==> src/rtl/arbiter_rr_4.sv <==
// Round-robin arbiter for 4 requesters with grant locking and an optional hold-time limit.
// Also provides decoder_2_4, which turns the granted index into per-requester grant lines.
module arbiter_rr_4 #(
  parameter int unsigned MAX_HOLD = 8
) (
  input  logic       i_clk,
  input  logic       i_reset,
  input  logic [3:0] i_req,
  output logic       o_grant_valid,
  output logic [1:0] o_grant_idx
);

  localparam int unsigned HW = (MAX_HOLD == 0) ? 1 : $clog2(MAX_HOLD + 1);
  localparam logic [HW-1:0] HOLD_LAST = HW'((MAX_HOLD == 0) ? 0 : MAX_HOLD - 1);

  typedef enum logic {IDLE, GRANT} state_t;

  state_t        state_q, state_d;
  logic [1:0]    idx_q, idx_d;
  logic [1:0]    last_ptr_q, last_ptr_d;
  logic [HW-1:0] hold_q, hold_d;
  logic [1:0]    winner, cand;
  logic          found;
  logic [3:0]    others;
  logic          preempt;

  // Search starts just after the previous owner, so it gets lowest priority.
  always_comb begin
    winner = '0;
    cand   = '0;
    found  = 1'b0;
    for (int unsigned k = 1; k <= 4; k++) begin
      cand = last_ptr_q + 2'(k);
      if (!found && i_req[cand]) begin
        winner = cand;
        found  = 1'b1;
      end
    end
  end

  always_comb begin
    others  = i_req & ~(4'b0001 << idx_q);
    preempt = (MAX_HOLD != 0) && (hold_q == HOLD_LAST) && (others != '0);
  end

  always_comb begin
    state_d    = state_q;
    idx_d      = idx_q;
    last_ptr_d = last_ptr_q;
    hold_d     = hold_q;
    case (state_q)
      IDLE: begin
        if (found) begin
          idx_d   = winner;
          hold_d  = '0;
          state_d = GRANT;
        end
      end
      GRANT: begin
        if (!i_req[idx_q] || preempt) begin
          state_d    = IDLE;
          last_ptr_d = idx_q;
        end else if (others == '0) begin
          hold_d = '0;
        end else if ((MAX_HOLD != 0) && (hold_q != HOLD_LAST)) begin
          hold_d = hold_q + 1'b1;
        end
      end
      default: state_d = IDLE;
    endcase
  end

  always_ff @(posedge i_clk or posedge i_reset) begin
    if (i_reset) begin
      state_q    <= IDLE;
      idx_q      <= '0;
      last_ptr_q <= 2'b11;
      hold_q     <= '0;
    end else begin
      state_q    <= state_d;
      idx_q      <= idx_d;
      last_ptr_q <= last_ptr_d;
      hold_q     <= hold_d;
    end
  end

  assign o_grant_valid = (state_q == GRANT);
  assign o_grant_idx   = idx_q;

endmodule


==> config.mk <==
export PLATFORM = ihp-sg13g2
export DESIGN_NAME = arbiter_rr_4
export DESIGN_NICKNAME = d
export VERILOG_FILES = /design/src/rtl/arbiter_rr_4.sv
export SDC_FILE = /design/constraint.sdc
export NUM_CORES = 1
export LEC_CHECK = 0
export BUFFER_PORTS_ARGS = -buffer_cell sg13g2_buf_2
export CAP_MARGIN = 20
export CORE_AREA = 24 24 87 90
export CTS_CLUSTER_DIAMETER = 40
export CTS_CLUSTER_SIZE = 4
export DETAILED_ROUTE_END_ITERATION = 16
export DIE_AREA = 0 0 111 114
export PLACE_DENSITY = 0.49
export SLEW_MARGIN = 10
export SYNTH_ARGS = -nofsm -noshare
export SYNTH_HDL_FRONTEND = slang
export SYNTH_SLANG_ARGS = --single-unit
==> constraint.sdc <==
create_clock -name i_clk -period 2.21 [get_ports i_clk]
set_input_delay 0.663 -clock i_clk [delete_from_list [all_inputs] [get_ports i_clk]]
set_output_delay 0.663 -clock i_clk [all_outputs]
set_load 0.02 [all_outputs]
### Yosys cells after proc, flatten, opt, wreduce, memory -nomap -nowiden

Cells that the tools add are included.

* input bits: 6
* bits in latches: 0
* memories: 0
* register bits: 9
* output and inout port bits: 3
* ROM bits: 0
* memory bits (writable): 0

* shifts and indexed selects: 1
* add/sub/neg operators: 4
* $mul: 0
* magnitude comparators: 5
* muxes and demuxes: 26
* eq/ne operators: 5
* reduce and logical (&&, ||, !) cells: 14
* div/mod/pow operators: 0
* bitwise gates (word level): 3

Operator list (count)
* $mux W4: 4
* $lt A2 B3 Y1 const B: 5
* $mux W1: 11
* $bmux W1 S2: 5
* $mux W2: 4
* $pmux W4 S2: 1
* $add A2 B2 Y2 const B: 2
* $add A4 B1 Y4 const B: 1
* $and A4 B4 Y4: 1
* $eq A4 B3 Y1 const B: 1
* $logic_and A1 B1 Y1: 4
* $logic_not A1 Y1: 4
* $logic_not A4 Y1: 1
* $ne A2 B2 Y1 const B: 2
* $ne A4 B3 Y1 const B: 1
* $not A4 Y4: 1
* $reduce_and A2 Y1: 2
* $reduce_bool A4 Y1: 1
* $shl A1 B2 Y4 const A: 1
* $ne A3 B1 Y1 const B: 1
* $reduce_and A3 Y1: 1
* $add A2 B1 Y2 const B: 1
* $pmux W1 S2: 1
* $logic_or A1 B1 Y1: 1
* $not A1 Y1: 1

### Logic depth before layout (Yosys ltp)

Gate-level depths: netlist of the first run.

* depth after elaboration: 15
* mapped depth: 5

### Worst setup path after synthesis of the first run

OpenSTA, ideal clock, no wires.

* kind: input -> register
* start: input port i_req[1]
* end: register last_ptr_q[1]
* slack: 0.680 ns
* stages on the path: 5
* setup time: 0.122 ns
* arrival time: 1.408 ns
* cell sequence: or4_2 -> o21ai_1 -> a221oi_1 -> a22oi_1 -> mux2_1

* longest elaborated chain between the ends: 5
* elaborated cells between the ends (all ways): 8

RTL lines
* start, declared: line 8 `input logic [3:0] i_req,`
* $bmux W1 S2 / $and A4 B4 Y4 (equally long branches): line 60, 42
* $mux W1 (implied by the code) / $reduce_bool A4 Y1 (equally long branches): line 60, 43
* $logic_not A1 Y1 / $logic_and A1 B1 Y1 (equally long branches): line 60, 43
* $logic_or A1 B1 Y1 *: line 60 `if (!i_req[idx_q] || preempt) begin`
* $reduce_and A2 Y1 (no source line) *
* end signal, assigned: line 82 `last_ptr_q <= last_ptr_d;`
* end, declared: line 20 `logic [1:0] last_ptr_q, last_ptr_d;`

Every way passes the cells marked *; elsewhere a longest branch is shown, timed or not. The select of a mux whose other input is x is not followed.
A chain may end at the register's enable or synchronous reset.

### Worst setup path after layout of the first run

* start: input port i_req[3]
* end: register last_ptr_q[0]

The elaborated chain is that of the path after synthesis.

==> results of run 1 <==
[worst min-delay path, stage by stage (launching register included)]
cell and delay (ns):
dfrbpq_1 0.20, a21oi_1 0.05, a21oi_1 0.03
[synth_stat cells]
master	n
inv_1	10
nor2_1	10
dfrbpq_1	9
a21oi_1	7
o21ai_1	6
a221oi_1	3
mux2_1	3
a22oi_1	2
and2_1	2
nand2_1	2
nand2b_1	2
nand3_1	2
mux2_2	1
mux4_1	1
nor3_1	1
or2_1	1
or4_2	1
[cell families after synthesis]
group,Yosys count
flip-flops,9
AND/OR/NAND/NOR,21
AO/OA/AOI/OAI,18
buffers and inverters,10
multiplexers,5
[layout make-up]
class | instances | area share
Timing Repair Buffer | 9 | 0.0739
Clock inverter | 1 | 0.00504
Sequential cell | 9 | 0.408
Multi-Input combinational cell | 44 | 0.437
Clock buffer | 3 | 0.0252
Inverter | 10 | 0.0504
[worst paths after layout]
kind	end	slack (ns)	cells past startpoint
setup reg to reg	last_ptr_q[0]$_DFFE_PP1P_	0.90	5
hold reg to reg	hold_q[1]$_DFFE_PP0P_	0.31	2
setup / recovery	last_ptr_q[0]$_DFFE_PP1P_	0.59	6
min in group asynchronous	hold_q[1]$_DFFE_PP0P_	0.80	2
max in group asynchronous	o_grant_idx[0]$_DFFE_PP0P_	1.21	3
hold / removal	hold_q[1]$_DFFE_PP0P_	0.31	2
[stage by stage]
step / utilization / power [uW] / hold slack, ns / setup WS (ns)
floorplan: - / 523 / 0.272 / 0.680
global placement: 0.275 / 594 / 0.286 / 0.471
detailed placement: 0.275 / 593 / 0.293 / 0.437
finish: 0.284 / 654 / 0.305 / 0.591
CTS: 0.284 / 659 / 0.308 / 0.573
global route: 0.284 / 702 / 0.328 / 0.486
[power breakdown]
group	internal [uW]	switching, uW
clock	28.3	36.2
sequential	310	49.9
combinational	113	117
[registers in the layout (all words and copies together), names as in the netlist]
signal	count
hold_q	4
last_ptr_q	2
o_grant_idx	2
o_grant_valid	1
[layout by cell type (no fill, tap or decap), types with 3 or more instances in the layout]
cell type / n
a221oi_1: 3
o21ai_1: 6
buf_2: 11
nor2_1: 10
mux2_1: 3
dfrbpq_1: 9
inv_1: 11
a21oi_1: 7
[routing by layer]
metal	track usage	vias to the layer above	share of wire
Metal3	0.0404	4	0.50
Metal1	-	253	-
Metal2	0.0521	216	0.49
Metal5	0	-	0
Metal4	0	0	0.0038
==> flow_metrics.env, run 1 <==
export IMPL_status="completed"
export IMPL_multi_input_area_um2=472
export IMPL_yosysTopAreaCellShare=0.456
export IMPL_yosysTopAreaCell="dfrbpq_1"
export IMPL_antenna_found_initial=0
export IMPL_cts_max_level=1
export IMPL_cp_common_cell="mux2_1"
export IMPL_design_area_mm2=0.00108
export IMPL_crit_type="in -> reg"
export IMPL_nNetsFinal=83
export IMPL_synth_mux_area_frac=0.116
export IMPL_critPathLaunchType="primary input"
export IMPL_grtUsageTotal=0.0228
export IMPL_final_setup_tns_ns=0
export IMPL_vdd_drop_max_mv=2.53
export IMPL_drv_cap=0
export IMPL_avgSynthCellArea_um2=15.4
export IMPL_synth_distinct_cells=17
export IMPL_grt_pass1_wl_um=2980
export IMPL_p_leak_uw=0.171
export IMPL_syn_cell_area_um2=967
export IMPL_tightest_slew_ns=0.387
export IMPL_dp_cells=72
export IMPL_grt_overflow_total=0
export IMPL_die_h_um=114
export IMPL_critPathLaunch="i_req[3]"
export IMPL_finalSetupViolCount=0
export IMPL_worstReg2RegStart="o_grant_idx[1]$_DFFE_PP0P_"
export IMPL_register_area_um2=441
export IMPL_critPathMaxFanout=8
export IMPL_cts_path_max_buffers=2
export IMPL_syn_nets=69
export IMPL_dp_hpwl_um=1390
export IMPL_placed_area_mm2=0.00105
export IMPL_slowest_delay_ns=0.36
export IMPL_max_slew_margin=0.846
export IMPL_yosysWarnings=1
export IMPL_num_fill_cells=276
export IMPL_layout_drive_gt1_share=0.171
export IMPL_wl_um=1840
export IMPL_cts_resized=0
export IMPL_finalCriticalPeriod_ns=1.62
export IMPL_synth_cells=63
export IMPL_synthTopCellsByArea="dfrbpq_1, nor2_1, a21oi_1, inv_1, mux2_1"
export IMPL_portBuffers=8
export IMPL_fin_crit_sh=0.732
export IMPL_dr_wl_metal3_um=924
export IMPL_finalClockSkew_ns=0.00688
export IMPL_first_iter_violations=65
export IMPL_hold_viol_final=0
export IMPL_drv_fanout=0
export IMPL_root_buffer="buf_2"
export IMPL_cp_required_ns=2.25
export IMPL_grt_pass1_vias=473
export IMPL_rows=16
export IMPL_start_util=0.254
export IMPL_clock_fmax_ghz=0.618
export IMPL_endpoint_kind="flip-flop"
export IMPL_wire_per_inst_um=24.3
export IMPL_core_mm2=0.00380
export IMPL_diodes=0
export IMPL_crit_family="compound AO/OA/AOI/OAI gates"
export IMPL_cts_sinks=9
export IMPL_cts_tree="built"
export IMPL_drc=0
export IMPL_dr_pass1_iters=4
export IMPL_post_cts_setup_buffers=0
export IMPL_drv_slew=0
export IMPL_gp_congestion=0.522
export IMPL_numCtsBuffers=3
export IMPL_clk_latency_ns=0.16
export IMPL_grt_start_max_net_pins=9
export IMPL_synth_comb_area_leader="compound AO/OA/AOI/OAI gates"
export IMPL_drtAntennaViolNets=0
export IMPL_io_pins=9
export IMPL_wl_metal4_um=7
export IMPL_num_vias=473
export IMPL_worstPathBufferInverterCount=1
export IMPL_final_cells=76
export IMPL_synth_compound_area_frac=0.189
export IMPL_power_density_mw_per_mm2=606
export IMPL_fp_dieW_um=111
export IMPL_cts_clk_slew_worst_paths_ns=0.06
export IMPL_rsz0062_at_grt="no"
export IMPL_via_per_inst=6.22
export IMPL_syn_to_final_growth_pct=11.6
export IMPL_design_die_area_mm2=0.0127
export IMPL_crit_arrival_ns=1.66
export IMPL_yosys_area_share_simple=0.182
export IMPL_synth_xor_xnor_area_share=0
export IMPL_min_from="hold_q[1]$_DFFE_PP0P_"
export IMPL_hold_path_class="reg -> reg"
export IMPL_yosysSeqAreaShare=0.456
export IMPL_ctsHoldBuffers=0
export IMPL_tapCellCount=0
export IMPL_path_cells="buf_2, mux2_1, o21ai_1, a221oi_1, a22oi_1, mux2_1"
export IMPL_cp_slowest_cell="a221oi_1"
export IMPL_wl_metal2_um=910
export IMPL_yosys_register_bits=9
(Power assumes the default switching activity.)
==> inputs of run 2 (changes only) <==
- PLACE_DENSITY: 0.49 -> 0.5
- clock period: 2.21 -> 1.35 ns (I/O delays scaled with it)
==> flow_metrics.env, run 2 (synthesis results as in run 1) <==
export IMPL_status="completed"
export IMPL_syn_to_final_growth_pct=15.4
export IMPL_vdd_drop_max_mv=3.25
export IMPL_largest_register_ffs=4
export IMPL_crit_arrival_ns=1.20
export IMPL_layout_drive_gt1_share=0.160
export IMPL_p_leak_uw=0.170
export IMPL_largest_register="hold_q"
export IMPL_cts_resized=0
export IMPL_drv_slew=0
export IMPL_finalClockSkew_ns=0.00617
export IMPL_cts_tree="built"
export IMPL_portBuffers=8
export IMPL_grt_pass1_vias=499
export IMPL_drc=0
export IMPL_dp_hpwl_um=1360
export IMPL_wire_per_inst_um=20.2
export IMPL_hold_path_class="reg -> reg"
export IMPL_cp_required_ns=1.39
export IMPL_numCtsBuffers=3
export IMPL_cts_path_max_buffers=2
export IMPL_num_vias=471
export IMPL_cts_sinks=9
export IMPL_tightest_slew_ns=0.155
export IMPL_max_slew_margin=0.938
export IMPL_via_per_inst=5.81
export IMPL_finalCriticalPeriod_ns=1.16
export IMPL_grt_start_max_net_pins=8
export IMPL_cts_clk_slew_worst_paths_ns=0.06
export IMPL_io_pins=9
export IMPL_die_h_um=114
export IMPL_first_iter_violations=22
export IMPL_rr_worst_depth=5
export IMPL_hold_depth=2
export IMPL_design_die_area_mm2=0.0127
export IMPL_grt_overflow_total=0
export IMPL_drtAntennaViolNets=0
export IMPL_wl_um=1640
export IMPL_rows=16
export IMPL_finalSetupViolCount=0
export IMPL_num_fill_cells=267
export IMPL_ctsHoldBuffers=0
export IMPL_critPathMaxFanout=4
export IMPL_fp_dieW_um=111
export IMPL_power_density_mw_per_mm2=965
export IMPL_crit_type="in -> reg"
export IMPL_hold_viol_final=0
export IMPL_diodes=0
export IMPL_grtUsageTotal=0.0203
export IMPL_endpoint_kind="flip-flop"
export IMPL_final_cell_mix="inv_1, buf_2, nor2_1, dfrbpq_1, a21oi_1"
export IMPL_final_cells=81
export IMPL_drv_fanout=0
export IMPL_cts_max_level=1
export IMPL_clk_latency_ns=0.16
export IMPL_gp_congestion=0.469
export IMPL_drv_cap=0
export IMPL_register_area_um2=441
export IMPL_p_total_uw=1080
export IMPL_tapCellCount=0
export IMPL_antenna_found_initial=0
export IMPL_core_mm2=0.00380
export IMPL_dp_cells=77
export IMPL_post_cts_setup_buffers=0
export IMPL_fin_crit_sh=0.860
export IMPL_start_util=0.254
export IMPL_final_setup_tns_ns=0
export IMPL_rsz0062_at_grt="no"
export IMPL_nNetsFinal=88
export IMPL_clock_fmax_ghz=0.861
export IMPL_grt_pass1_wl_um=2870
export IMPL_root_buffer="buf_2"
export IMPL_dr_pass1_iters=4
export IMPL_critPathLaunchType="primary input"
export IMPL_multi_input_area_um2=472
run 2: stage by stage:
stage / utilization / hold slack (ns) / worst slack [ns] / cell area [um2]
finish: 0.293 / 0.310 / 0.189 / 1120
CTS: 0.293 / 0.312 / 0.205 / 1120
global route: 0.293 / 0.348 / 0.110 / 1120
global placement: 0.285 / 0.287 / 0.0523 / 1080
detailed placement: 0.285 / 0.294 / 0.0381 / 1080
floorplan: - / 0.272 / 0.0781 / 967
run 2: critical path: stages:
cell and delay (ns):
buf_2 0.07, or4_2 0.22, o21ai_1 0.05, a221oi_1 0.11, a22oi_1 0.15, mux2_1 0.19
run 2: final timing paths:
check	endpoint	slack (ns)	startpoint
setup / recovery	last_ptr_q[1]$_DFFE_PP1P_	0.19	i_req[1]
hold / removal	hold_q[1]$_DFFE_PP0P_	0.31	hold_q[1]$_DFFE_PP0P_
setup reg to reg	last_ptr_q[1]$_DFFE_PP1P_	0.22	o_grant_idx[1]$_DFFE_PP0P_
hold reg to reg	hold_q[1]$_DFFE_PP0P_	0.31	hold_q[1]$_DFFE_PP0P_
max in group asynchronous	o_grant_valid$_DFF_PP0_	0.60	i_reset
min in group asynchronous	hold_q[1]$_DFFE_PP0P_	0.54	i_reset
run 2: routing by layer:
layer	global-route usage	wire (um)	up-vias
Metal2	0.0555	962	203
Metal3	0.0293	651	2
Metal4	0	22	0
Metal1	-	-	266
Metal5	0	0	-
run 2: cell type report:
class	instances	area share
multi-input combinational	44	0.423
sequential	9	0.395
timing repair buffer	14	0.104
inverter	10	0.0488
clock buffer	3	0.0244
clock inverter	1	0.00488
run 2: where the power goes:
group | total (uW) | internal (uW) | switching (uW)
combinational | 385 | 199 | 186
clock | 102 | 46.3 | 55.2
sequential | 591 | 507 | 83.6
total | 1080 | 752 | 325
==> inputs of run 3 (changes only) <==
- BUFFER_PORTS_ARGS: -buffer_cell sg13g2_buf_2 -> -buffer_cell sg13g2_buf_1
- REMOVE_ABC_BUFFERS: not set -> 1
==> flow_metrics.env, run 3 (synthesis results as in run 1) <==
export IMPL_design_die_area_mm2=0.0127
export IMPL_min_from="hold_q[1]$_DFFE_PP0P_"
export IMPL_cts_resized=0
export IMPL_p_total_uw=1070
export IMPL_timing_rr_end="last_ptr_q[0]$_DFFE_PP1P_"
export IMPL_grtUsageTotal=0.0210
export IMPL_drv_slew=0
export IMPL_p_leak_uw=0.171
export IMPL_cts_tree="built"
export IMPL_cp_required_ns=1.39
export IMPL_rsz0062_at_grt="no"
export IMPL_core_mm2=0.00380
export IMPL_first_iter_violations=29
export IMPL_fin_crit_sh=0.861
export IMPL_final_cells=81
export IMPL_drv_fanout=0
export IMPL_post_cts_setup_buffers=0
export IMPL_dp_hpwl_um=1400
export IMPL_layout_drive_gt1_share=0.0741
export IMPL_start_util=0.254
export IMPL_crit_arrival_ns=1.21
export IMPL_drtAntennaViolNets=0
export IMPL_ctsHoldBuffers=0
export IMPL_clk_latency_ns=0.16
export IMPL_wire_per_inst_um=21.1
export IMPL_final_cell_mix="buf_1, inv_1, nor2_1, dfrbpq_1, a21oi_1"
export IMPL_cts_max_level=1
export IMPL_cts_sinks=9
export IMPL_finalCriticalPeriod_ns=1.16
export IMPL_finalClockSkew_ns=0.00635
export IMPL_hold_viol_final=0
export IMPL_die_h_um=114
export IMPL_hold_depth=2
export IMPL_critPathMaxFanout=5
export IMPL_vdd_drop_max_mv=1.76
export IMPL_critPathLaunchType="primary input"
export IMPL_grt_start_max_net_pins=8
export IMPL_hold_end="hold_q[1]$_DFFE_PP0P_"
export IMPL_rows=16
export IMPL_crit_type="in -> reg"
export IMPL_grt_overflow_total=0
export IMPL_worstReg2RegStart="o_grant_idx[1]$_DFFE_PP0P_"
export IMPL_drc=0
export IMPL_r2r_setup_slack_ns=0.21
export IMPL_dr_pass1_iters=3
export IMPL_largest_register_ffs=4
export IMPL_tightest_slew_ns=0.164
export IMPL_fp_dieW_um=111
export IMPL_numCtsBuffers=3
export IMPL_dp_cells=77
export IMPL_root_buffer="buf_2"
export IMPL_power_density_mw_per_mm2=974
export IMPL_antenna_found_initial=0
export IMPL_clock_fmax_ghz=0.860
export IMPL_tapCellCount=0
export IMPL_grt_pass1_vias=450
export IMPL_grt_pass1_wl_um=2790
export IMPL_rr_worst_depth=5
export IMPL_drv_cap=0
export IMPL_io_pins=9
export IMPL_diodes=0
export IMPL_hold_path_class="reg -> reg"
export IMPL_final_setup_tns_ns=0
export IMPL_largest_register="hold_q"
export IMPL_finalSetupViolCount=0
export IMPL_final_common_cell="buf_1"
export IMPL_syn_to_final_growth_pct=14.1
export IMPL_max_slew_margin=0.935
export IMPL_portBuffers=8
export IMPL_endpoint_kind="flip-flop"
export IMPL_via_per_inst=5.70
export IMPL_cts_clk_slew_worst_paths_ns=0.06
export IMPL_num_vias=462
export IMPL_status="completed"
export IMPL_cts_path_max_buffers=2
export IMPL_gp_congestion=0.469
export IMPL_nNetsFinal=88
export IMPL_wl_um=1710
run 3: changes by cell type in the layout (fill, tap and decap cells not counted):
cell   before  now
buf_1       6   13
buf_2      11    4
run 3: cell type report:
type                    instances  area (um2)
clock inverters                 1        5.44
multi-input cells              44         472
inverters                      10        54.4
clock buffers                   3        27.2
flip-flops and latches          9         441
fillers                       271        2700
repair buffers                 14         103
run 3: layer usage:
layer,track usage,routed length (um)
Metal2,0.0536,996
Metal3,0.0332,711
Metal4,0,0
Metal5,0,0
run 3: where the power goes:
group	switching (uW)	total, uW	internal [uW]
clock	56.7	103	46.3
sequential	81.1	588	507
combinational	192	384	192
total	330	1070	745
run 3: worst max-delay path by stage:
| stage | start | end | slack, ns |
|---|---|---|---|
| after floorplan | i_req[1] | last_ptr_q[1]$_DFFE_PP1P_ | 0.08 |
| after global placement | i_req[1] | last_ptr_q[0]$_DFFE_PP1P_ | 0.03 |
| after detailed placement | i_req[3] | hold_q[0]$_DFFE_PP0P_ | 0.02 |
| after CTS | i_req[3] | hold_q[0]$_DFFE_PP0P_ | 0.19 |
| after global routing | i_req[3] | hold_q[0]$_DFFE_PP0P_ | 0.11 |
| final | i_req[3] | last_ptr_q[0]$_DFFE_PP1P_ | 0.19 |
run 3: worst max-delay path, stage by stage:
cell and delay [ns]:
buf_1 0.09, or4_2 0.21, o21ai_1 0.05, a221oi_1 0.11, a22oi_1 0.15, mux2_1 0.19
run 3: through the flow:
step                      instance area [um2]  hold slack, ns   util  setup WS (ns)
after detailed placement                 1070           0.293  0.281         0.0173
final                                    1100           0.307  0.290          0.187
after floorplan                           967           0.272      -         0.0781
after global placement                   1070           0.288  0.281         0.0333
after CTS                                1100           0.310  0.290          0.191
after global routing                     1100           0.330  0.290          0.112
